The PDK used here is IHP SG13G2 with a modified .lib file: the timing, capacitance and power values were changed, while the .lef, .gds and wire RC files are unchanged. All results below are for the modified .lib, and differ from what the original PDK gives.

`config.mk`:
```
export PLATFORM = ihp-sg13g2
export DESIGN_NAME = stopwatch_ctrl
export DESIGN_NICKNAME = d
export VERILOG_FILES = /design/src/rtl/stopwatch_ctrl_pkg.sv /design/src/rtl/stopwatch_ctrl_edge_pulse.sv /design/src/rtl/stopwatch_ctrl.sv
export SDC_FILE = /design/constraint.sdc
export NUM_CORES = 1
export LEC_CHECK = 0
export BUFFER_PORTS_ARGS = -buffer_cell sg13g2_buf_2
export CAP_MARGIN = 30
export CORE_MARGIN = 24
export CORE_UTILIZATION = 58
export CTS_CLUSTER_DIAMETER = 120
export DETAILED_ROUTE_END_ITERATION = 16
export LIB_FILES = /design/modified/sg13g2_stdcell_typ_1p20V_25C.lib
export PLACE_DENSITY = 0.81
export SLEW_MARGIN = 5
export SYNTH_ARGS = -nofsm -noshare
export SYNTH_HDL_FRONTEND = slang
export SYNTH_SLANG_ARGS = --single-unit
```
`constraint.sdc`:
```
create_clock -name clk -period 2 [get_ports clk]
set_clock_uncertainty 0.1 [all_clocks]
set_input_delay 0.6 -clock clk [delete_from_list [all_inputs] [get_ports clk]]
set_output_delay 0.6 -clock clk [all_outputs]
set_load 0.01 [all_outputs]
```
`src/rtl/stopwatch_ctrl_pkg.sv`:
```
// rtl/stopwatch_ctrl_pkg.sv - shared FSM encoding and default dividers for the stopwatch
package stopwatch_ctrl_pkg;

    localparam logic [1:0] ST_MANUAL    = 2'd0;
    localparam logic [1:0] ST_AUTO_IDLE = 2'd1;
    localparam logic [1:0] ST_AUTO_RUN  = 2'd2;

    localparam int DEF_TICK_DIV   = 1000;
    localparam int DEF_SCAN_DIV   = 1;
    localparam int DEF_BLINK_HALF = 500;

    // Counter width for a divide-by-n counter, never narrower than one bit.
    function automatic int cnt_width(input int n);
        return (n > 1) ? $clog2(n) : 1;
    endfunction

endpackage

```
`src/rtl/stopwatch_ctrl_edge_pulse.sv`:
```
// rtl/stopwatch_ctrl_edge_pulse.sv - rising-edge detector for one debounced button level
module edge_pulse (
    input  logic clk,
    input  logic rst,
    input  logic btn,
    output logic pulse
);

    logic btn_q;
    logic btn_d;

    always_comb begin
        btn_d = btn;
    end

    always_ff @(posedge clk) begin
        if (rst) begin
            btn_q <= 1'b0;
        end else begin
            btn_q <= btn_d;
        end
    end

    assign pulse = btn & ~btn_q;

endmodule

```
`src/rtl/stopwatch_ctrl.sv`:
```
// rtl/stopwatch_ctrl.sv - stopwatch sequencing FSM, tick prescaler, digit scan and blink
module stopwatch_ctrl
    import stopwatch_ctrl_pkg::*;
#(
    parameter int TICK_DIV   = DEF_TICK_DIV,
    parameter int SCAN_DIV   = DEF_SCAN_DIV,
    parameter int BLINK_HALF = DEF_BLINK_HALF,
    parameter int WRAP       = 0
) (
    input  logic       clk,
    input  logic       rst,
    input  logic       start,
    input  logic       stop,
    input  logic       mode,
    input  logic       at_max,
    output logic       count_en,
    output logic       count_clr,
    output logic [1:0] scan_sel,
    output logic [3:0] digit_en,
    output logic       blank,
    output logic       auto_mode,
    output logic       running,
    output logic       overflow
);

    localparam int TW = cnt_width(TICK_DIV);
    localparam int SW = cnt_width(SCAN_DIV);
    localparam int BW = cnt_width(BLINK_HALF);

    localparam logic [TW-1:0] TICK_LAST  = TW'(TICK_DIV - 1);
    localparam logic [SW-1:0] SCAN_LAST  = SW'(SCAN_DIV - 1);
    localparam logic [BW-1:0] BLINK_LAST = BW'(BLINK_HALF - 1);

    logic start_p, stop_p, mode_p;

    edge_pulse u_start_edge (.clk(clk), .rst(rst), .btn(start), .pulse(start_p));
    edge_pulse u_stop_edge  (.clk(clk), .rst(rst), .btn(stop),  .pulse(stop_p));
    edge_pulse u_mode_edge  (.clk(clk), .rst(rst), .btn(mode),  .pulse(mode_p));

    // The first cycle after reset is masked so a button held through reset,
    // whose edge register restarts at 0, does not look like a fresh press.
    logic post_rst_q, post_rst_d;
    logic start_ev_q, start_ev_d;
    logic stop_ev_q,  stop_ev_d;
    logic mode_ev_q,  mode_ev_d;

    logic [1:0]    state_q, state_d;
    logic [TW-1:0] presc_q, presc_d;
    logic          count_en_q, count_en_d;
    logic          count_clr_q, count_clr_d;
    logic          overflow_q, overflow_d;
    logic [SW-1:0] scan_cnt_q, scan_cnt_d;
    logic [1:0]    scan_sel_q, scan_sel_d;
    logic [BW-1:0] blink_cnt_q, blink_cnt_d;
    logic          phase_q, phase_d;

    always_comb begin
        post_rst_d = 1'b0;
        start_ev_d = start_p & ~post_rst_q;
        stop_ev_d  = stop_p  & ~post_rst_q;
        mode_ev_d  = mode_p  & ~post_rst_q;
    end

    // Events are taken in strict priority stop > mode > start; lower ones are dropped.
    always_comb begin
        state_d     = state_q;
        presc_d     = presc_q;
        count_en_d  = 1'b0;
        count_clr_d = 1'b0;
        overflow_d  = overflow_q;
        case (state_q)
            ST_MANUAL: begin
                if (stop_ev_q) begin
                    count_clr_d = 1'b1;
                    overflow_d  = 1'b0;
                end else if (mode_ev_q) begin
                    state_d = ST_AUTO_IDLE;
                end else if (start_ev_q) begin
                    if (at_max) begin
                        overflow_d = 1'b1;
                    end else begin
                        count_en_d = 1'b1;
                    end
                end
            end
            ST_AUTO_IDLE: begin
                if (stop_ev_q) begin
                    count_clr_d = 1'b1;
                    overflow_d  = 1'b0;
                end else if (mode_ev_q) begin
                    state_d = ST_MANUAL;
                end else if (start_ev_q) begin
                    state_d = ST_AUTO_RUN;
                    presc_d = '0;
                end
            end
            ST_AUTO_RUN: begin
                if (stop_ev_q) begin
                    state_d = ST_AUTO_IDLE;
                    presc_d = '0;
                end else if (presc_q == TICK_LAST) begin
                    presc_d = '0;
                    if (at_max) begin
                        overflow_d = 1'b1;
                        if (WRAP != 0) begin
                            count_en_d = 1'b1;
                        end else begin
                            state_d = ST_AUTO_IDLE;
                        end
                    end else begin
                        count_en_d = 1'b1;
                    end
                end else begin
                    presc_d = presc_q + TW'(1);
                end
            end
            default: begin
                state_d = ST_MANUAL;
                presc_d = '0;
            end
        endcase
    end

    always_comb begin
        scan_cnt_d  = scan_cnt_q + SW'(1);
        scan_sel_d  = scan_sel_q;
        blink_cnt_d = blink_cnt_q + BW'(1);
        phase_d     = phase_q;
        if (scan_cnt_q == SCAN_LAST) begin
            scan_cnt_d = '0;
            scan_sel_d = scan_sel_q + 2'd1;
        end
        if (blink_cnt_q == BLINK_LAST) begin
            blink_cnt_d = '0;
            phase_d     = ~phase_q;
        end
    end

    always_ff @(posedge clk) begin
        if (rst) begin
            post_rst_q  <= 1'b1;
            start_ev_q  <= 1'b0;
            stop_ev_q   <= 1'b0;
            mode_ev_q   <= 1'b0;
            state_q     <= ST_MANUAL;
            presc_q     <= '0;
            count_en_q  <= 1'b0;
            count_clr_q <= 1'b0;
            overflow_q  <= 1'b0;
            scan_cnt_q  <= '0;
            scan_sel_q  <= 2'd0;
            blink_cnt_q <= '0;
            phase_q     <= 1'b0;
        end else begin
            post_rst_q  <= post_rst_d;
            start_ev_q  <= start_ev_d;
            stop_ev_q   <= stop_ev_d;
            mode_ev_q   <= mode_ev_d;
            state_q     <= state_d;
            presc_q     <= presc_d;
            count_en_q  <= count_en_d;
            count_clr_q <= count_clr_d;
            overflow_q  <= overflow_d;
            scan_cnt_q  <= scan_cnt_d;
            scan_sel_q  <= scan_sel_d;
            blink_cnt_q <= blink_cnt_d;
            phase_q     <= phase_d;
        end
    end

    assign count_en  = count_en_q;
    assign count_clr = count_clr_q;
    assign overflow  = overflow_q;
    assign scan_sel  = scan_sel_q;
    assign blank     = phase_q & (state_q != ST_AUTO_RUN);
    assign digit_en  = blank ? 4'b0000 : (4'b0001 << scan_sel_q);
    assign auto_mode = (state_q == ST_AUTO_IDLE) || (state_q == ST_AUTO_RUN);
    assign running   = (state_q == ST_AUTO_RUN);

endmodule
```
`ihp-sg13g2_excerpts/config.mk`:
```
# Excerpt of ihp-sg13g2/config.mk
# A value set with ?= is a default, which the design's own settings replace.
export DONT_USE_CELLS += \
sg13g2_lgcp_1 \
sg13g2_sighold \
sg13g2_slgcp_1 \
sg13g2_dfrbp_2
export MIN_ROUTING_LAYER    ?= Metal2
export MAX_ROUTING_LAYER    ?= Metal5
```
`ihp-sg13g2_excerpts/tech.lef`:
```
# Excerpt of ihp-sg13g2/lef/sg13g2_tech.lef
LAYER Metal2
  TYPE ROUTING ;
  DIRECTION VERTICAL ;
  PITCH 0.48 ;
  WIDTH 0.20 ;
END Metal2
LAYER Metal3
  TYPE ROUTING ;
  DIRECTION HORIZONTAL ;
  PITCH 0.42 ;
  WIDTH 0.20 ;
END Metal3
LAYER Metal4
  TYPE ROUTING ;
  DIRECTION VERTICAL ;
  PITCH 0.48 ;
  WIDTH 0.20 ;
END Metal4
LAYER Metal5
  TYPE ROUTING ;
  DIRECTION HORIZONTAL ;
  PITCH 0.42 ;
  WIDTH 0.20 ;
END Metal5
# Excerpt of ihp-sg13g2/lef/sg13g2_stdcell.lef
SITE CoreSite
  CLASS CORE ;
  SIZE 0.48 BY 3.78 ;
END CoreSite
```
`ihp-sg13g2_excerpts/setRC.tcl`:
```
# Excerpt of ihp-sg13g2/setRC.tcl
# kohm/um and pF/um, for estimates until the routed wires are extracted.
set_layer_rc -layer Metal2 -resistance 2.53519E-03 -capacitance 1.69121E-04
set_layer_rc -layer Metal3 -resistance 1.54329E-03 -capacitance 1.82832E-04
set_layer_rc -layer Metal4 -resistance 6.31424E-04 -capacitance 1.66454E-04
set_layer_rc -layer Metal5 -resistance 6.84051E-04 -capacitance 8.57431E-05
set_wire_rc -signal -resistance 2.07259E-03 -capacitance 1.73072E-04
set_wire_rc -clock -resistance 2.48603E-03 -capacitance 1.44812E-04
```
`ihp-sg13g2_excerpts/modified/cells.lib`:
```
/* modified .lib (not the original values) */
/* An excerpt, not the whole library; the values are the modified ones that the flow read. It holds,
   for a selection of cell families, the type with the most total area after synthesis of run 1. It
   also covers part of the worst setup path after layout of run 1. Delay tables are given for some
   arcs of that path, cut to the rows and columns near its slews and loads. Further tables are
   examples, with their first few index points only. Other cells, attributes and tables are omitted.
   */
/* /design/modified/sg13g2_stdcell_typ_1p20V_25C.lib (modified) */
library (sg13g2_stdcell_typ_1p20V_25C) {
  delay_model : table_lookup;
  capacitive_load_unit (1,pf);
  leakage_power_unit : "1pW";
  time_unit : "1ns";
  voltage_unit : "1V";
  nom_voltage : 1.2;
  power_lut_template (POWER_7x7ds1) {
    variable_1 : input_transition_time;
    variable_2 : total_output_net_capacitance;
  }
  lu_table_template (TIMING_DELAY_7x7ds1) {
    variable_1 : input_net_transition;
    variable_2 : total_output_net_capacitance;
  }
  power_lut_template (passive_POWER_7x1ds1) {
    variable_1 : input_transition_time;
  }
  cell (sg13g2_a21oi_1) {
    area : 9.072;
    cell_leakage_power : 61.8176;
    pin (Y) {
      direction : "output";
      function : "!((A1*A2)+B1)";
      max_capacitance : 0.3;
      timing () {
        related_pin : "A1";
        timing_sense : negative_unate;
        timing_type : combinational;
        cell_rise (TIMING_DELAY_7x7ds1) {
          index_1 ("0.0186, 0.0966");
          index_2 ("0.001, 0.0234, 0.039");
          values ( \
            "0.0835002, 0.318091, 0.47835", \
            "0.129313, 0.375868, 0.536882" \
          );
        }
      }
    }
    pin (A1) {
      direction : "input";
      capacitance : 0.00283308;
      rise_capacitance : 0.00280676;
      fall_capacitance : 0.0028594;
    }
    pin (A2) {
      direction : "input";
      capacitance : 0.00286652;
      rise_capacitance : 0.00291007;
      fall_capacitance : 0.00282297;
    }
    pin (B1) {
      direction : "input";
      capacitance : 0.00270559;
      rise_capacitance : 0.00277187;
      fall_capacitance : 0.00263932;
    }
  }
  cell (sg13g2_and2_1) {
    area : 9.072;
    cell_leakage_power : 129.353;
    pin (X) {
      direction : "output";
      function : "(A*B)";
      max_capacitance : 0.3;
    }
    pin (A) {
      direction : "input";
      capacitance : 0.00289852;
      rise_capacitance : 0.00290058;
      fall_capacitance : 0.00289644;
    }
    pin (B) {
      direction : "input";
      capacitance : 0.00289118;
      rise_capacitance : 0.00295203;
      fall_capacitance : 0.00283032;
    }
  }
  cell (sg13g2_and3_1) {
    area : 12.7008;
    pin (X) {
      direction : "output";
      function : "(A*B*C)";
      max_capacitance : 0.3;
      timing () {
        related_pin : "C";
        timing_sense : positive_unate;
        timing_type : combinational;
        cell_rise (TIMING_DELAY_7x7ds1) {
          index_1 ("0.0186, 0.0966, 0.174");
          index_2 ("0.001, 0.0234");
          values ( \
            "0.15239, 0.26392", \
            "0.19536, 0.307856", \
            "0.226113, 0.340767" \
          );
        }
      }
    }
    pin (A) {
      direction : "input";
      capacitance : 0.00289072;
      rise_capacitance : 0.0028826;
      fall_capacitance : 0.00289883;
    }
    pin (B) {
      direction : "input";
      capacitance : 0.00286643;
      rise_capacitance : 0.00291444;
      fall_capacitance : 0.00281841;
    }
    pin (C) {
      direction : "input";
      capacitance : 0.00287563;
      rise_capacitance : 0.00293734;
      fall_capacitance : 0.00281392;
    }
  }
  cell (sg13g2_buf_4) {
    area : 14.5152;
    cell_leakage_power : 253.015;
    pin (X) {
      direction : "output";
      function : "A";
      max_capacitance : 1.2;
    }
    pin (A) {
      direction : "input";
      capacitance : 0.00355406;
      rise_capacitance : 0.00370483;
      fall_capacitance : 0.00340331;
    }
  }
  cell (sg13g2_buf_8) {
    area : 23.5872;
    pin (X) {
      direction : "output";
      function : "A";
      max_capacitance : 2.4;
      timing () {
        related_pin : "A";
        timing_sense : positive_unate;
        timing_type : combinational;
        cell_rise (TIMING_DELAY_7x7ds1) {
          index_1 ("0.0966, 0.174, 0.3294");
          index_2 ("0.001, 0.1872, 0.312");
          values ( \
            "0.173305, 0.310236, 0.391114", \
            "0.218811, 0.359374, 0.440078", \
            "0.284611, 0.433431, 0.513482" \
          );
        }
      }
    }
    pin (A) {
      direction : "input";
      capacitance : 0.00822315;
      rise_capacitance : 0.0083605;
      fall_capacitance : 0.00808581;
    }
  }
  cell (sg13g2_dfrbpq_1) {
    area : 48.9888;
    cell_leakage_power : 275.679;
    pin (Q) {
      direction : "output";
      function : "IQ";
      max_capacitance : 0.3;
    }
    pin (CLK) {
      direction : "input";
      capacitance : 0.00243732;
      rise_capacitance : 0.00261303;
      fall_capacitance : 0.00223232;
      internal_power () {
        rise_power (passive_POWER_7x1ds1) {
          index_1 ("0.0186, 0.0966");
          values ( \
            "0.0106049, 0.0102341" \
          );
        }
      }
    }
    pin (D) {
      direction : "input";
      capacitance : 0.00124927;
      rise_capacitance : 0.00124039;
      fall_capacitance : 0.00125815;
    }
    pin (RESET_B) {
      direction : "input";
      capacitance : 0.00447626;
      rise_capacitance : 0.004485;
      fall_capacitance : 0.00446897;
    }
    ff (IQ,IQN) {
      clear : "RESET_B'";
      clocked_on : "CLK";
      next_state : "D";
    }
  }
  cell (sg13g2_dfrbpq_2) {
    area : 50.8032;
    pin (Q) {
      direction : "output";
      function : "IQ";
      max_capacitance : 0.6;
      timing () {
        related_pin : "CLK";
        timing_sense : non_unate;
        timing_type : rising_edge;
        cell_fall (TIMING_DELAY_7x7ds1) {
          index_1 ("0.0186, 0.0966");
          index_2 ("0.001, 0.0468");
          values ( \
            "0.291893, 0.401046", \
            "0.357653, 0.46668" \
          );
        }
      }
    }
    pin (CLK) {
      direction : "input";
      capacitance : 0.00244557;
      rise_capacitance : 0.00262158;
      fall_capacitance : 0.00224022;
    }
    pin (D) {
      direction : "input";
      capacitance : 0.00125249;
      rise_capacitance : 0.00124373;
      fall_capacitance : 0.00126125;
    }
    pin (RESET_B) {
      direction : "input";
      capacitance : 0.00451503;
      rise_capacitance : 0.00452415;
      fall_capacitance : 0.00450744;
    }
    ff (IQ,IQN) {
      clear : "RESET_B'";
      clocked_on : "CLK";
      next_state : "D";
    }
  }
  cell (sg13g2_inv_1) {
    area : 5.4432;
    cell_leakage_power : 38.432;
    pin (Y) {
      direction : "output";
      function : "!(A)";
      max_capacitance : 0.3;
      timing () {
        related_pin : "A";
        timing_sense : negative_unate;
        timing_type : combinational;
        cell_rise (TIMING_DELAY_7x7ds1) {
          index_1 ("0.0186, 0.0966");
          index_2 ("0.001, 0.0234, 0.039");
          values ( \
            "0.0306414, 0.126496, 0.190924", \
            "0.0593518, 0.189795, 0.25679" \
          );
        }
      }
    }
    pin (A) {
      direction : "input";
      capacitance : 0.00229396;
      rise_capacitance : 0.00233536;
      fall_capacitance : 0.00225257;
    }
  }
  cell (sg13g2_nand2_1) {
    area : 7.2576;
    cell_leakage_power : 53.6221;
    pin (Y) {
      direction : "output";
      function : "!(A*B)";
      max_capacitance : 0.3;
    }
    pin (A) {
      direction : "input";
      capacitance : 0.00251076;
      rise_capacitance : 0.00254705;
      fall_capacitance : 0.00247447;
    }
    pin (B) {
      direction : "input";
      capacitance : 0.00259096;
      rise_capacitance : 0.00269355;
      fall_capacitance : 0.00248837;
    }
  }
  cell (sg13g2_nand2_2) {
    area : 10.8864;
    pin (Y) {
      direction : "output";
      function : "!(A*B)";
      max_capacitance : 0.6;
      timing () {
        related_pin : "B";
        timing_sense : negative_unate;
        timing_type : combinational;
        cell_rise (TIMING_DELAY_7x7ds1) {
          index_1 ("0.0186, 0.0966, 0.174");
          index_2 ("0.001, 0.0468");
          values ( \
            "0.0285507, 0.104777", \
            "0.0565763, 0.154865", \
            "0.0709913, 0.194933" \
          );
        }
      }
    }
    pin (A) {
      direction : "input";
      capacitance : 0.00486471;
      rise_capacitance : 0.00494527;
      fall_capacitance : 0.00478416;
    }
    pin (B) {
      direction : "input";
      capacitance : 0.00497042;
      rise_capacitance : 0.00517851;
      fall_capacitance : 0.00476234;
    }
  }
  cell (sg13g2_nand2b_2) {
    area : 14.5152;
    pin (Y) {
      direction : "output";
      function : "!(!A_N*B)";
      max_capacitance : 0.6;
      timing () {
        related_pin : "A_N";
        timing_sense : positive_unate;
        timing_type : combinational;
        cell_fall (TIMING_DELAY_7x7ds1) {
          index_1 ("0.0186, 0.0966");
          index_2 ("0.001, 0.0468");
          values ( \
            "0.0976878, 0.21835", \
            "0.141969, 0.262892" \
          );
        }
      }
    }
    pin (A_N) {
      direction : "input";
      capacitance : 0.00191372;
      rise_capacitance : 0.00194192;
      fall_capacitance : 0.00188553;
    }
    pin (B) {
      direction : "input";
      capacitance : 0.00488562;
      rise_capacitance : 0.00496629;
      fall_capacitance : 0.00480496;
    }
  }
  cell (sg13g2_nor2_1) {
    area : 7.2576;
    cell_leakage_power : 46.4372;
    pin (Y) {
      direction : "output";
      function : "!(A+B)";
      max_capacitance : 0.3;
      timing () {
        related_pin : "A";
        timing_sense : negative_unate;
        timing_type : combinational;
        cell_rise (TIMING_DELAY_7x7ds1) {
          index_1 ("0.0186, 0.0966, 0.174");
          index_2 ("0.001, 0.0234");
          values ( \
            "0.0541128, 0.223063", \
            "0.0846377, 0.263212", \
            "0.101224, 0.298243" \
          );
        }
      }
      internal_power () {
        related_pin : "B";
        rise_power (POWER_7x7ds1) {
          index_1 ("0.0186, 0.0966, 0.174");
          index_2 ("0.001, 0.0234");
          values ( \
            "0.00261938, 0.0031093", \
            "0.00252156, 0.00281228", \
            "0.00270225, 0.00278635" \
          );
        }
      }
    }
    pin (A) {
      direction : "input";
      capacitance : 0.00328393;
      rise_capacitance : 0.00325315;
      fall_capacitance : 0.00331471;
    }
    pin (B) {
      direction : "input";
      capacitance : 0.00315258;
      rise_capacitance : 0.00323219;
      fall_capacitance : 0.00307297;
    }
  }
  cell (sg13g2_o21ai_1) {
    area : 9.072;
    cell_leakage_power : 72.1848;
    pin (Y) {
      direction : "output";
      function : "!((A1+A2)*B1)";
      max_capacitance : 0.3;
      timing () {
        related_pin : "A1";
        timing_sense : negative_unate;
        timing_type : combinational;
        cell_rise (TIMING_DELAY_7x7ds1) {
          index_1 ("0.0186, 0.0966, 0.174");
          index_2 ("0.001, 0.0234");
          values ( \
            "0.0915729, 0.306369", \
            "0.130627, 0.350764", \
            "0.156021, 0.388758" \
          );
        }
      }
    }
    pin (A1) {
      direction : "input";
      capacitance : 0.0028321;
      rise_capacitance : 0.00290991;
      fall_capacitance : 0.00275429;
    }
    pin (A2) {
      direction : "input";
      capacitance : 0.0028061;
      rise_capacitance : 0.00296313;
      fall_capacitance : 0.00264907;
    }
    pin (B1) {
      direction : "input";
      capacitance : 0.00269609;
      rise_capacitance : 0.00277168;
      fall_capacitance : 0.0026205;
    }
  }
  cell (sg13g2_or3_2) {
    area : 14.5152;
    cell_leakage_power : 195.943;
    pin (X) {
      direction : "output";
      function : "(A+B+C)";
      max_capacitance : 0.6;
      timing () {
        related_pin : "A";
        timing_sense : positive_unate;
        timing_type : combinational;
        cell_rise (TIMING_DELAY_7x7ds1) {
          index_1 ("0.0186, 0.0966, 0.174");
          index_2 ("0.001, 0.0468");
          values ( \
            "0.112448, 0.22367", \
            "0.17855, 0.29084", \
            "0.22591, 0.341262" \
          );
        }
      }
    }
    pin (A) {
      direction : "input";
      capacitance : 0.00284426;
      rise_capacitance : 0.00285338;
      fall_capacitance : 0.00283513;
    }
    pin (B) {
      direction : "input";
      capacitance : 0.00277369;
      rise_capacitance : 0.00281196;
      fall_capacitance : 0.00273543;
    }
    pin (C) {
      direction : "input";
      capacitance : 0.00263638;
      rise_capacitance : 0.0027445;
      fall_capacitance : 0.00252826;
    }
  }
  cell (sg13g2_tiehi) {
    area : 7.2576;
    cell_leakage_power : 32.517;
    pin (L_HI) {
      direction : "output";
      function : "1";
    }
  }
  cell (sg13g2_xnor2_1) {
    area : 14.5152;
    cell_leakage_power : 181.133;
    pin (Y) {
      direction : "output";
      function : "!(A^B)";
      max_capacitance : 0.3;
      timing () {
        related_pin : "A";
        timing_sense : non_unate;
        timing_type : combinational;
        cell_rise (TIMING_DELAY_7x7ds1) {
          index_1 ("0.0186, 0.0966");
          index_2 ("0.001, 0.0234");
          values ( \
            "0.0750666, 0.257253", \
            "0.113074, 0.301645" \
          );
        }
      }
      internal_power () {
        related_pin : "B";
        rise_power (POWER_7x7ds1) {
          index_1 ("0.0186, 0.0966");
          index_2 ("0.001, 0.0234");
          values ( \
            "0.00986378, 0.00982278", \
            "0.00944566, 0.00964115" \
          );
        }
      }
    }
    pin (A) {
      direction : "input";
      capacitance : 0.00601532;
      rise_capacitance : 0.00605083;
      fall_capacitance : 0.0059798;
    }
    pin (B) {
      direction : "input";
      capacitance : 0.00544449;
      rise_capacitance : 0.00546728;
      fall_capacitance : 0.0054217;
    }
  }
}
```
Results with the modified .lib:
-- The excerpt's cells in the synthesized netlist of run 1
- instances and area (cell ; number ; area of all instances (um2)):
    dfrbpq_1 ; 35 ; 1714.6
    nor2_1 ; 23 ; 166.9
    xnor2_1 ; 9 ; 130.6
    a21oi_1 ; 13 ; 117.9
    o21ai_1 ; 9 ; 81.6
    nand2_1 ; 10 ; 72.6
    and2_1 ; 7 ; 63.5
    or3_2 ; 4 ; 58.1
    inv_1 ; 9 ; 49.0
    buf_4 ; 3 ; 43.5
    and3_1 ; 2 ; 25.4
    buf_8 ; 1 ; 23.6
    nand2b_2 ; 1 ; 14.5
    tiehi ; 1 ; 7.3
    other types (19) ; 50 ; 542.4
    total ; 177 ; 3111.6

-- Slew, load and delay along the final worst setup path of run 1
With extracted wires. A load is pins plus wire; the timer also models wire resistance, so a delay can differ from the table's value at that load.
- path kind: register -> output
- clock arrival at the launching flip-flop: 0.4472 ns
- arcs (cell ; timing arc ; transitions ; wire delay to the input (ns) ; input slew (ns) ; load (pF) ; arc delay (ns) ; arrival at the output (ns)):
    dfrbpq_2 ; CLK->Q ; rise->fall ; 0.0000 ; 0.0803 ; 0.0095 ; 0.3642 ; 0.8114
    nand2b_2 ; A_N->Y ; fall->fall ; 0.0001 ; 0.0498 ; 0.0136 ; 0.1486 ; 0.9601
    nand2_2 ; B->Y ; fall->rise ; 0.0002 ; 0.0763 ; 0.0145 ; 0.0765 ; 1.0368
    and3_1 ; C->X ; rise->rise ; 0.0001 ; 0.0589 ; 0.0160 ; 0.2495 ; 1.2864
    buf_8 ; A->X ; rise->rise ; 0.0004 ; 0.1246 ; 0.0161 ; 0.2009 ; 1.4877
- arrival: 1.4880 ns
- data required time: 1.3000 ns
- setup slack: -0.1880 ns

Results with the modified .lib:
==> results of run 1 <==
==> report_power, final <==
group | switching, mW | internal, mW | total [mW]
logic | 0.0360 | 0.0248 | 0.0608
registers | 0.00936 | 0.918 | 0.927
clock network | 0.149 | 0.151 | 0.300
==> worst max-delay path: stages, from the launching register on <==
cell      delay (ps)
dfrbpq_2         360
nand2b_2         150
nand2_2           80
and3_1           250
buf_8            200
==> final cells by class <==
class                           instances  area [sq um]  share of cell area
Sequential cell                        35          1731              0.4450
Multi-Input combinational cell        126          1288              0.3312
Timing Repair Buffer                   41         382.8             0.09841
Tie cell                               36         261.3             0.06716
Clock buffer                           14         176.0             0.04524
Inverter                                9         50.80             0.01306
==> placed cells by master (no fill, tap or decap), drive strengths merged <==
cell type / n
a21oi: 14
nor4: 2
tielo: 1
xnor2: 9
xor2: 3
dfrbpq: 35
buf: 55
a22oi: 2
nor3: 11
or3: 5
or2: 3
nand3: 4
nor2: 23
and3: 2
nand2b: 2
nand3b: 3
and4: 2
and2: 7
a221oi: 2
o21ai: 9
tiehi: 35
nor2b: 7
or4: 2
inv: 9
nand2: 10
nand4: 4
==> timing repair <==
item / in CTS / in global routing
pin swaps: 4 / 9
endpoints found under the setup margin: 13 / 15
setup buffers: 5 / 9
gates resized for setup: 12 / 9
==> registers in the layout, indices dropped and copies added (netlist names), 2 cells and up <==
register     cells
scan_sel         2
state_q          2
presc_q         10
blink_cnt_q      9
==> cell usage after synthesis, drive strengths merged, types with 3 or more instances <==
master | instances | area [sq um]
inv | 9 | 48.99
or3 | 5 | 70.76
a21oi | 14 | 132.5
nand3 | 4 | 36.29
nor3 | 11 | 99.79
or2 | 3 | 29.03
o21ai | 9 | 81.65
and2 | 7 | 63.50
nor2b | 7 | 70.76
dfrbpq | 35 | 1715
xor2 | 3 | 43.55
xnor2 | 9 | 130.6
nand3b | 3 | 38.10
nand2 | 10 | 72.58
nand4 | 4 | 43.55
nor2 | 23 | 166.9
buf | 5 | 74.39
==> logic make-up (layout without fill, tap and decap cells) <==
logic type	after synthesis	count (layout)
other	2	36
AO/OA/AOI/OAI	27	27
buffers and inverters	14	64
AND/OR/NAND/NOR	87	87
flip-flops	35	35
XOR/XNOR	12	12
==> layer usage <==
metal   up-vias  global-route usage
Metal1      763                   -
Metal2      639              0.1475
Metal3       78             0.07369
Metal4        0            0.002924
Metal5        -                   0
==> final timing paths <==
kind	from	end	slack [ps]	cells past startpoint
worst max-delay path	state_q[0]$_SDFFE_PP0P_	digit_en[3]	-190	4
worst min-delay path	at_max	count_en$_SDFF_PP0_	300	2
worst max register to register	presc_q[6]$_SDFFE_PP0P_	presc_q[9]$_SDFFE_PP0P_	-40	4
worst min register to register	u_mode_edge.btn_q$_SDFF_PP0_	mode_ev_q$_SDFF_PP0_	430	2
==> run metrics, run 1 <==
TritonCTS clock tree built; max-slew violations 0; total of max-cap violations 0; Final period util 1.094; Setup crit start kind flip-flop; worst-path maximum fanout 3; Core Rows 18; top sig layer Metal4; DR DRC count 0; Metal2 WL 3.074 mm; Worst EP arrival 1490 ps; GRT overflow 0; Util after Layout 0.7836; port bufs 17; first-pass GRT wire length 8.604 mm; Synth Flop Type dfrbpq_1; status complete, but fails checks; mux cell area share after synthesis 0; post-synthesis compound-gate area fraction 0.08511; min Tclk post-route 2188 ps; io pins 18; synth-to-layout area growth 25.01%; Ys Warns 1; critical path capture point type output port; flops & latches, synth 35; die span in x 121.2 microns; TritonCTS Buffers 9; final wirelength 5.521 mm; Routed wire per std cell 21.15 microns; CTS Hold Bufs 0; routed wl Metal3 2.077 mm; pre-CTS setup slack -57.28 ps; Synth cell types 33; Design Area, Final 3890 sq um; Final Non-Filler Cells 261; failing checks setup timing; placed cell area 3514 sq um; # clock sinks 35; XOR/XNOR Fraction of Synth Area 0.05598; initial antenna violation count 0; fill count 213; drt first pass iters 4; CTS Buffer Depth 2; # diodes 0; largest family of logic cells by synthesized area simple AND/OR/NAND/NOR gates; RSZ-0062 raised after global routing true; H-tree depth 3; GP Congestion 0.5112; Power Density 331.1 nW/um^2; worst setup margin -188.0 ps; setup violators final 8; critical path class flip-flop to output port; sequential area share after synthesis 0.5510; share of layout cells above drive strength 1 0.2337; Fin Hold WS 301.0 ps; Initial Util 0.6268; IR drop worst, VDD 3.519 mV; P_leak 52.95 nW; area of the mapped netlist 3112 sq um; placed cells 233; Power Total 1.288 mW; DR vias 1480; Root Buffer buf_4; clock-pin transition on the worst setup and hold timing paths 80 ps; Avg Inst Size Synth 17.58 sq um; Worst Path Required 1300 ps; Final ANT Viol Nets 0; vias in the first global route 1428; fin nets 264; Tap Count 0; Metal4 routed WL 368 microns; Die H 121.2 microns; Final Hold Vio Count 0; synthesized instance count 177; Slew @ Worst Pin 472.8 ps; slew margin rel. 0.8115; fmax 457.0 MHz; Total GRT Usage 0.05368; DP Wirelength 3.879 mm; area share of and/or/nand/nor cells after synthesis 0.2636; clock insertion delay at the later pin of the skew report 450 ps; Iteration-0 DRC Markers 122; DIE AREA 14700 sq um; setup tns final -948.2 ps; CORE AREA 4964 sq um; HP Class primary input to flip-flop; via/cell ratio 5.670; max-fanout violation count 0; largest net degree at the start of global routing 9
No activity file was read; power rests on OpenSTA's default activity.
==> run 2, diff against run 1 <==
--- a/config.mk
+++ b/config.mk
@@ -5,10 +5,11 @@
 export SDC_FILE = /design/constraint.sdc
 export NUM_CORES = 1
 export LEC_CHECK = 0
+export ABC_AREA = 1
 export BUFFER_PORTS_ARGS = -buffer_cell sg13g2_buf_2
 export CAP_MARGIN = 30
 export CORE_MARGIN = 24
-export CORE_UTILIZATION = 58
+export CORE_UTILIZATION = 59
 export CTS_CLUSTER_DIAMETER = 120
 export DETAILED_ROUTE_END_ITERATION = 16
 export LIB_FILES = /design/modified/sg13g2_stdcell_typ_1p20V_25C.lib
Results with the modified .lib:
==> run metrics, run 2 <==
DR DRC count 0 (unchanged); status complete, but fails checks; final wirelength 4.993 mm (-9.6%); max-slew violations 0 (unchanged); share of layout cells above drive strength 1 0.2107 (-0.02302); Final period util 1.103 (+0.009335); H-tree depth 3 (unchanged); # clock sinks 35 (unchanged); first-pass GRT wire length 8.366 mm (-2.8%); r2r endpoint presc_q[7]$_SDFFE_PP0P_; DP Wirelength 3.812 mm (-1.7%); Hold Path Origin start; failing checks setup timing; setup slack, reg-to-reg 290 ps (+330 ps); worst setup margin -206.7 ps (-18.67 ps); crit-path leading delay family flip-flops; clock-pin transition on the worst setup and hold timing paths 80 ps (about the same); fill count 250 (+17%); slowest stage delay, CP 400 ps (+40 ps); Initial Util 0.6282 (+0.001420); via/cell ratio 4.915 (-13%); fmax 453.2 MHz (-0.85%); Slew @ Worst Pin 297.2 ps (-175.5 ps); Final Hold Vio Count 0 (unchanged); Largest register FFs 10 (unchanged); RSZ-0062 raised after global routing true; GRT overflow 0 (unchanged); synth-to-layout area growth 18.88%; Avg Inst Size Synth 14.14 sq um (-20%); # diodes 0 (unchanged); WHS Path Cells 3 (+1); Core Rows 19 (+1); Reg2Reg Depth 9 (+5); area of the mapped netlist 3422 sq um (+10%); P_leak 62.22 nW (+18%); placed cells 297 (+27%); largest register by flop count presc_q; max-fanout violation count 0 (unchanged); slew margin rel. 0.8815 (+0.07000); CORE AREA 5447 sq um (+9.7%); total of max-cap violations 0 (unchanged); min Tclk post-route 2207 ps (+18.67 ps); most frequent cells in the layout nand2_1 (45), inv_1 (37), tiehi (35), dfrbpq_1 (33); TritonCTS clock tree built; Die H 124.2 microns (+2.4%); DR vias 1563 (+5.6%); port bufs 17 (unchanged); die span in x 124.2 microns (+2.4%); Tap Count 0 (unchanged); sequential area share after synthesis 0.5011 (-0.04997); Power Density 333.0 nW/um^2 (+0.57%); most used cell, CP inv_2; worst-path maximum fanout 5 (+2); Setup crit start kind flip-flop; TritonCTS Buffers 9 (unchanged); drt first pass iters 4 (unchanged); synthesized instance count 242 (+37%); Synth Flop Type dfrbpq_1; most frequent cell after synthesis nand2_1; Hold Path Sink u_start_edge.btn_q$_SDFF_PP0_; pre-CTS setup slack 110.1 ps (+167.4 ps); vias in the first global route 1551 (+8.6%); Worst Path Required 1300 ps (about the same); initial antenna violation count 0 (unchanged); IR drop worst, VDD 5.183 mV (+47%); setup tns final -1218 ps (-269.7 ps); GP Congestion 0.4659 (-8.9%); Synth area leaders dfrbpq_1 (50%), nand2_1 (9.8%), inv_1 (6.2%); Total GRT Usage 0.04736 (-0.006322); Routed wire per std cell 15.70 microns (-26%); Root Buffer buf_4; HP Class primary input to flip-flop; clock insertion delay at the later pin of the skew report 450 ps (about the same); DIE AREA 15410 sq um (+4.9%); critical path class flip-flop to output port; slowest stage cell on the critical path dfrbpq_2; Worst EP arrival 1510 ps (+20 ps); most common cell after layout, fill and taps aside nand2_1; critical path, cell by cell inv_8 > nor2_2 > inv_2 > nand2_2 > nand3_1 > inv_2 > buf_8; synth cell count leaders nand2_1 (46), inv_1 (39), dfrbpq_1 (35); critical path capture point type output port; Synth cell types 23 (-30%); Final ANT Viol Nets 0 (unchanged); fin nets 321 (+22%); Ys Warns 1 (unchanged); Final Non-Filler Cells 318 (+22%); CTS Hold Bufs 0 (unchanged); io pins 18 (unchanged); largest net degree at the start of global routing 9 (unchanged); Buffers & Inverters on Critical Path 4 (+3); area share of the largest cell type after synthesis 0.5011 (-0.04997); Reg-to-Reg Start state_q[1]$_SDFFE_PP0P_; CTS Buffer Depth 2 (unchanged); setup violators final 7 (-1); registers with the most flip-flops presc_q x10, blink_cnt_q x9; Yosys top cell by area dfrbpq_1; Iteration-0 DRC Markers 137 (+12%); flops & latches, synth 35 (unchanged)
[run 2: tightest hold or removal path, stage by stage]
cell	delay [ps]
buf_2	100
inv_1	70
nor2_1	50
[run 2: timing repair]
action / 4_1_cts / 5_1_grt
pin swaps: 1 / 1
setup buffers: 5 / 2
hold endpoints to repair: 0 / 0
endpoints found under the setup margin: 7 / 7
gates resized for setup: 5 / 2
[run 2: area by class of cell]
| class | instances | area [sq um] | area share |
|---|---|---|---|
| Timing Repair Buffer | 31 | 274.0 | 0.06735 |
| Tie cell | 36 | 261.3 | 0.06423 |
| Sequential cell | 35 | 1718 | 0.4224 |
| Inverter | 50 | 317.5 | 0.07806 |
| Multi-Input combinational cell | 152 | 1321 | 0.3247 |
| Clock buffer | 14 | 176.0 | 0.04327 |
[run 2: per-layer routing]
layer | GRT usage | vias up | routed length (microns)
Metal5 | 0 | - | 0
Metal2 | 0.1296 | 622 | 2822
Metal3 | 0.06610 | 56 | 1882
Metal4 | 0.001490 | 0 | 288
Metal1 | - | 885 | -
[run 2: through the flow]
stage / utilization / instance area (sq um) / total power, mW / hold WS [ps]
after detailed placement: 0.7002 / 3814 / 1.064 / 304.0
after CTS: 0.7412 / 4037 / 1.362 / 314.2
after global routing: 0.7468 / 4068 / 1.413 / 297.8
after global placement: 0.7002 / 3814 / 1.061 / 300.0
final: 0.7468 / 4068 / 1.355 / 322.7
after floorplan: - / 3669 / 1.035 / 291.9
[run 2: power breakdown]
group | total, mW | internal, mW | switching [mW]
Combinational | 0.115 | 0.0443 | 0.0703
Sequential | 0.937 | 0.924 | 0.0126
Clock | 0.304 | 0.151 | 0.152
[run 2: worst max-delay path by stage]
stage,cells past startpoint,start,slack (ps),endpoint
6_report,7,state_q[1]$_SDFFE_PP0P_,-210,digit_en[2]
5_1_grt,7,state_q[1]$_SDFFE_PP0P_,-350,digit_en[2]
4_1_cts,7,state_q[1]$_SDFFE_PP0P_,-160,digit_en[0]
3_5_place_dp,7,state_q[1]$_SDFFE_PP0P_,110,digit_en[3]
3_3_place_gp,7,state_q[1]$_SDFFE_PP0P_,170,digit_en[1]
2_1_floorplan,6,state_q[1]$_SDFFE_PP0P_,300,digit_en[2]
[run 2: cells by family (layout without fill, tap and decap cells)]
kind of cell	after synthesis	in the layout	share of synthesized area
simple gates	140	140	0.3515
buf+inv	53	95	0.1098
flops	35	35	0.5011
compound gates	11	11	0.02916
other cells	2	36	0.004242
xor+xnor	1	1	0.004242
==> run 3, diff against run 2 <==
--- a/config.mk
+++ b/config.mk
@@ -10,7 +10,7 @@
 export CAP_MARGIN = 30
 export CORE_MARGIN = 24
 export CORE_UTILIZATION = 59
-export CTS_CLUSTER_DIAMETER = 120
+export CTS_CLUSTER_DIAMETER = 100
 export DETAILED_ROUTE_END_ITERATION = 16
 export LIB_FILES = /design/modified/sg13g2_stdcell_typ_1p20V_25C.lib
 export PLACE_DENSITY = 0.81
@@ -18,3 +18,4 @@
 export SYNTH_ARGS = -nofsm -noshare
 export SYNTH_HDL_FRONTEND = slang
 export SYNTH_SLANG_ARGS = --single-unit
+export TNS_END_PERCENT = 20
==> constraint.sdc (replaced) <==
create_clock -name clk -period 2.5 [get_ports clk]
set_clock_uncertainty 0.1 [all_clocks]
set_input_delay 0.75 -clock clk [delete_from_list [all_inputs] [get_ports clk]]
set_output_delay 0.75 -clock clk [all_outputs]
set_load 0.01 [all_outputs]
Results with the modified .lib:
==> run metrics, run 3 (synthesis results as in run 2) <==
status finished, final reports clean; final wirelength 5.135 mm (+2.8%); worst-path maximum fanout 5 (unchanged); fin nets 312 (-2.8%); Final period util 0.9375; Fin Hold WS 336.6 ps (+13.86 ps); r2r endpoint presc_q[8]$_SDFFE_PP0P_; critical path class flip-flop to output port; fmax 426.7 MHz; worst setup margin 156.2 ps (+362.9 ps); Worst EP arrival 1490 ps (-20 ps); P_leak 65.50 nW (+5.3%); Die H 124.2 microns (unchanged); io pins 18 (unchanged); initial antenna violation count 0 (unchanged); Hold Path Origin u_stop_edge.btn_q$_SDFF_PP0_; Reg-to-Reg Start state_q[0]$_SDFFE_PP0P_; GP Congestion 0.4659 (unchanged); pre-CTS setup slack 386.4 ps (+276.3 ps); port bufs 17 (unchanged); setup tns final 0 ps (+1218 ps); sequential share of power 0.693 (+0.002); slowest stage cell on the critical path dfrbpq_2; critical path, cell by cell inv_8 > nor2_2 > buf_1 > buf_2; synth-to-layout area growth 16.33%; HP Class flip-flop to flip-flop; footprint of the multi-input gates 1321 sq um (unchanged); placed cell area 3783 sq um (-0.81%); H-tree depth 3 (unchanged); Slew @ Worst Pin 293.0 ps (-4.227 ps); via/cell ratio 4.909 (-0.12%); registers with the most flip-flops presc_q x10, blink_cnt_q x9; CTS Buffer Depth 2 (unchanged); setup slack, reg-to-reg 670 ps (+380 ps); CP Capture Point running; vias in the first global route 1478 (-4.7%); fill count 246 (-1.6%); Critical path origin state_q[1]$_SDFFE_PP0P_; Comb pwr share 0.080 (-0.005); GRT overflow 0 (unchanged); Worst Path Required 1650 ps (+350 ps); TritonCTS Buffers 9 (unchanged); Power Density 271.0 nW/um^2 (-19%); max-slew violations 0 (unchanged); most frequent cells in the layout nand2_1 (45), inv_1 (38), tiehi (35), dfrbpq_1 (34), nand3_1 (23); Tap Count 0 (unchanged); clock-pin transition on the worst setup and hold timing paths 80 ps (about the same); # clock sinks 35 (unchanged); largest net degree at the start of global routing 9 (unchanged); critical path capture point type output port; Clock Power Share 0.226 (+0.002); share of layout cells above drive strength 1 0.2039 (-0.006808); Largest register FFs 10 (unchanged); Total GRT Usage 0.04885 (+0.001494); Reg2Reg Depth 9 (unchanged); # diodes 0 (unchanged); min Tclk post-route 2344 ps; Sw Pwr 186.5 uW (-21%); DR vias 1517 (-2.9%); most common cell after layout, fill and taps aside nand2_1; setup violators final 0 (-7); Design Area, Final 3981 sq um (-2.1%); Core Rows 19 (unchanged); slew margin rel. 0.8831 (+0.001686); CORE AREA 5447 sq um (unchanged); switch share 0.1729 (-0.0006309); Routed wire per std cell 16.62 microns (+5.8%); largest register by flop count presc_q; max-fanout violation count 0 (unchanged); clock insertion delay at the later pin of the skew report 450 ps (about the same); DIE AREA 15410 sq um (unchanged); Iteration-0 DRC Markers 83 (-39%); die span in x 124.2 microns (unchanged); Final Non-Filler Cells 309 (-2.8%); Root Buffer buf_4; IR drop worst, VDD 4.025 mV (-22%); placed cells 293 (-1.3%); DP Wirelength 3.933 mm (+3.2%); TritonCTS clock tree built; Initial Util 0.6282 (unchanged); RSZ-0062 raised after global routing false; DR DRC count 0 (unchanged); slowest stage delay, CP 410 ps (about the same); Final Hold Vio Count 0 (unchanged); CTS Hold Bufs 0 (unchanged); Final ANT Viol Nets 0 (unchanged); Internal 892.4 uW (-20%); Setup crit start kind flip-flop; first-pass GRT wire length 8.546 mm (+2.2%); drt first pass iters 4 (unchanged); total of max-cap violations 0 (unchanged); register area 1716 sq um (-0.11%)
## run 3: through the flow
| stage | util | total power [mW] |
|---|---|---|
| 2_1_floorplan | - | 0.8281 |
| 3_3_place_gp | 0.6945 | 0.8475 |
| 3_5_place_dp | 0.6945 | 0.8488 |
| 4_1_cts | 0.7298 | 1.090 |
| 5_1_grt | 0.7308 | 1.125 |
| 6_report | 0.7308 | 1.079 |
## run 3: critical path: cells and delay by family, from the launching register on
| kind | cells | cell delay, ps |
|---|---|---|
| buffers and inverters | 3 | 540 |
| DFF | 1 | 410 |
| and+or+nand+nor | 1 | 80 |
## run 3: worst min path at each step
stage                                 to  slack [ps]  cells past startpoint
finish              stop_ev_q$_SDFF_PP0_         340                      1
global route        stop_ev_q$_SDFF_PP0_         360                      1
CTS                 stop_ev_q$_SDFF_PP0_         340                      1
detailed placement  stop_ev_q$_SDFF_PP0_         320                      1
global placement    mode_ev_q$_SDFF_PP0_         310                      1
floorplan           mode_ev_q$_SDFF_PP0_         290                      1
## run 3: power by group through the flow
stage                     clock network [mW]  logic (mW)  registers (mW)
after floorplan                            0      0.0651           0.763
after global placement                     0      0.0838           0.764
after detailed placement                   0      0.0847           0.764
after CTS                              0.257      0.0858           0.747
after global routing                   0.280      0.0983           0.747
final                                  0.244      0.0865           0.748
## run 3: what timing repair did
action / 4_1_cts / 5_1_grt
setup buffers: 2 / 0
resized for setup: 1 / 2
endpoints found under the setup margin: 5 / 5
## run 3: area by class of cell
cell class	instances	area share
clock buffers	14	0.04421
flip-flops and latches	35	0.4312
multi-input cells	152	0.3318
tie cells	36	0.06563
repair buffers	22	0.04786
inverters	50	0.07931
## run 3: per-layer routing
layer   GRT usage  wire length (microns)  part of all wire  vias to the layer above
Metal1          -                      -                 -                      863
Metal3    0.07091                   2027              0.39                       34
Metal5          0                      0                 0                        -
Metal4          0                    175             0.034                        0
Metal2     0.1317                   2933              0.57                      620
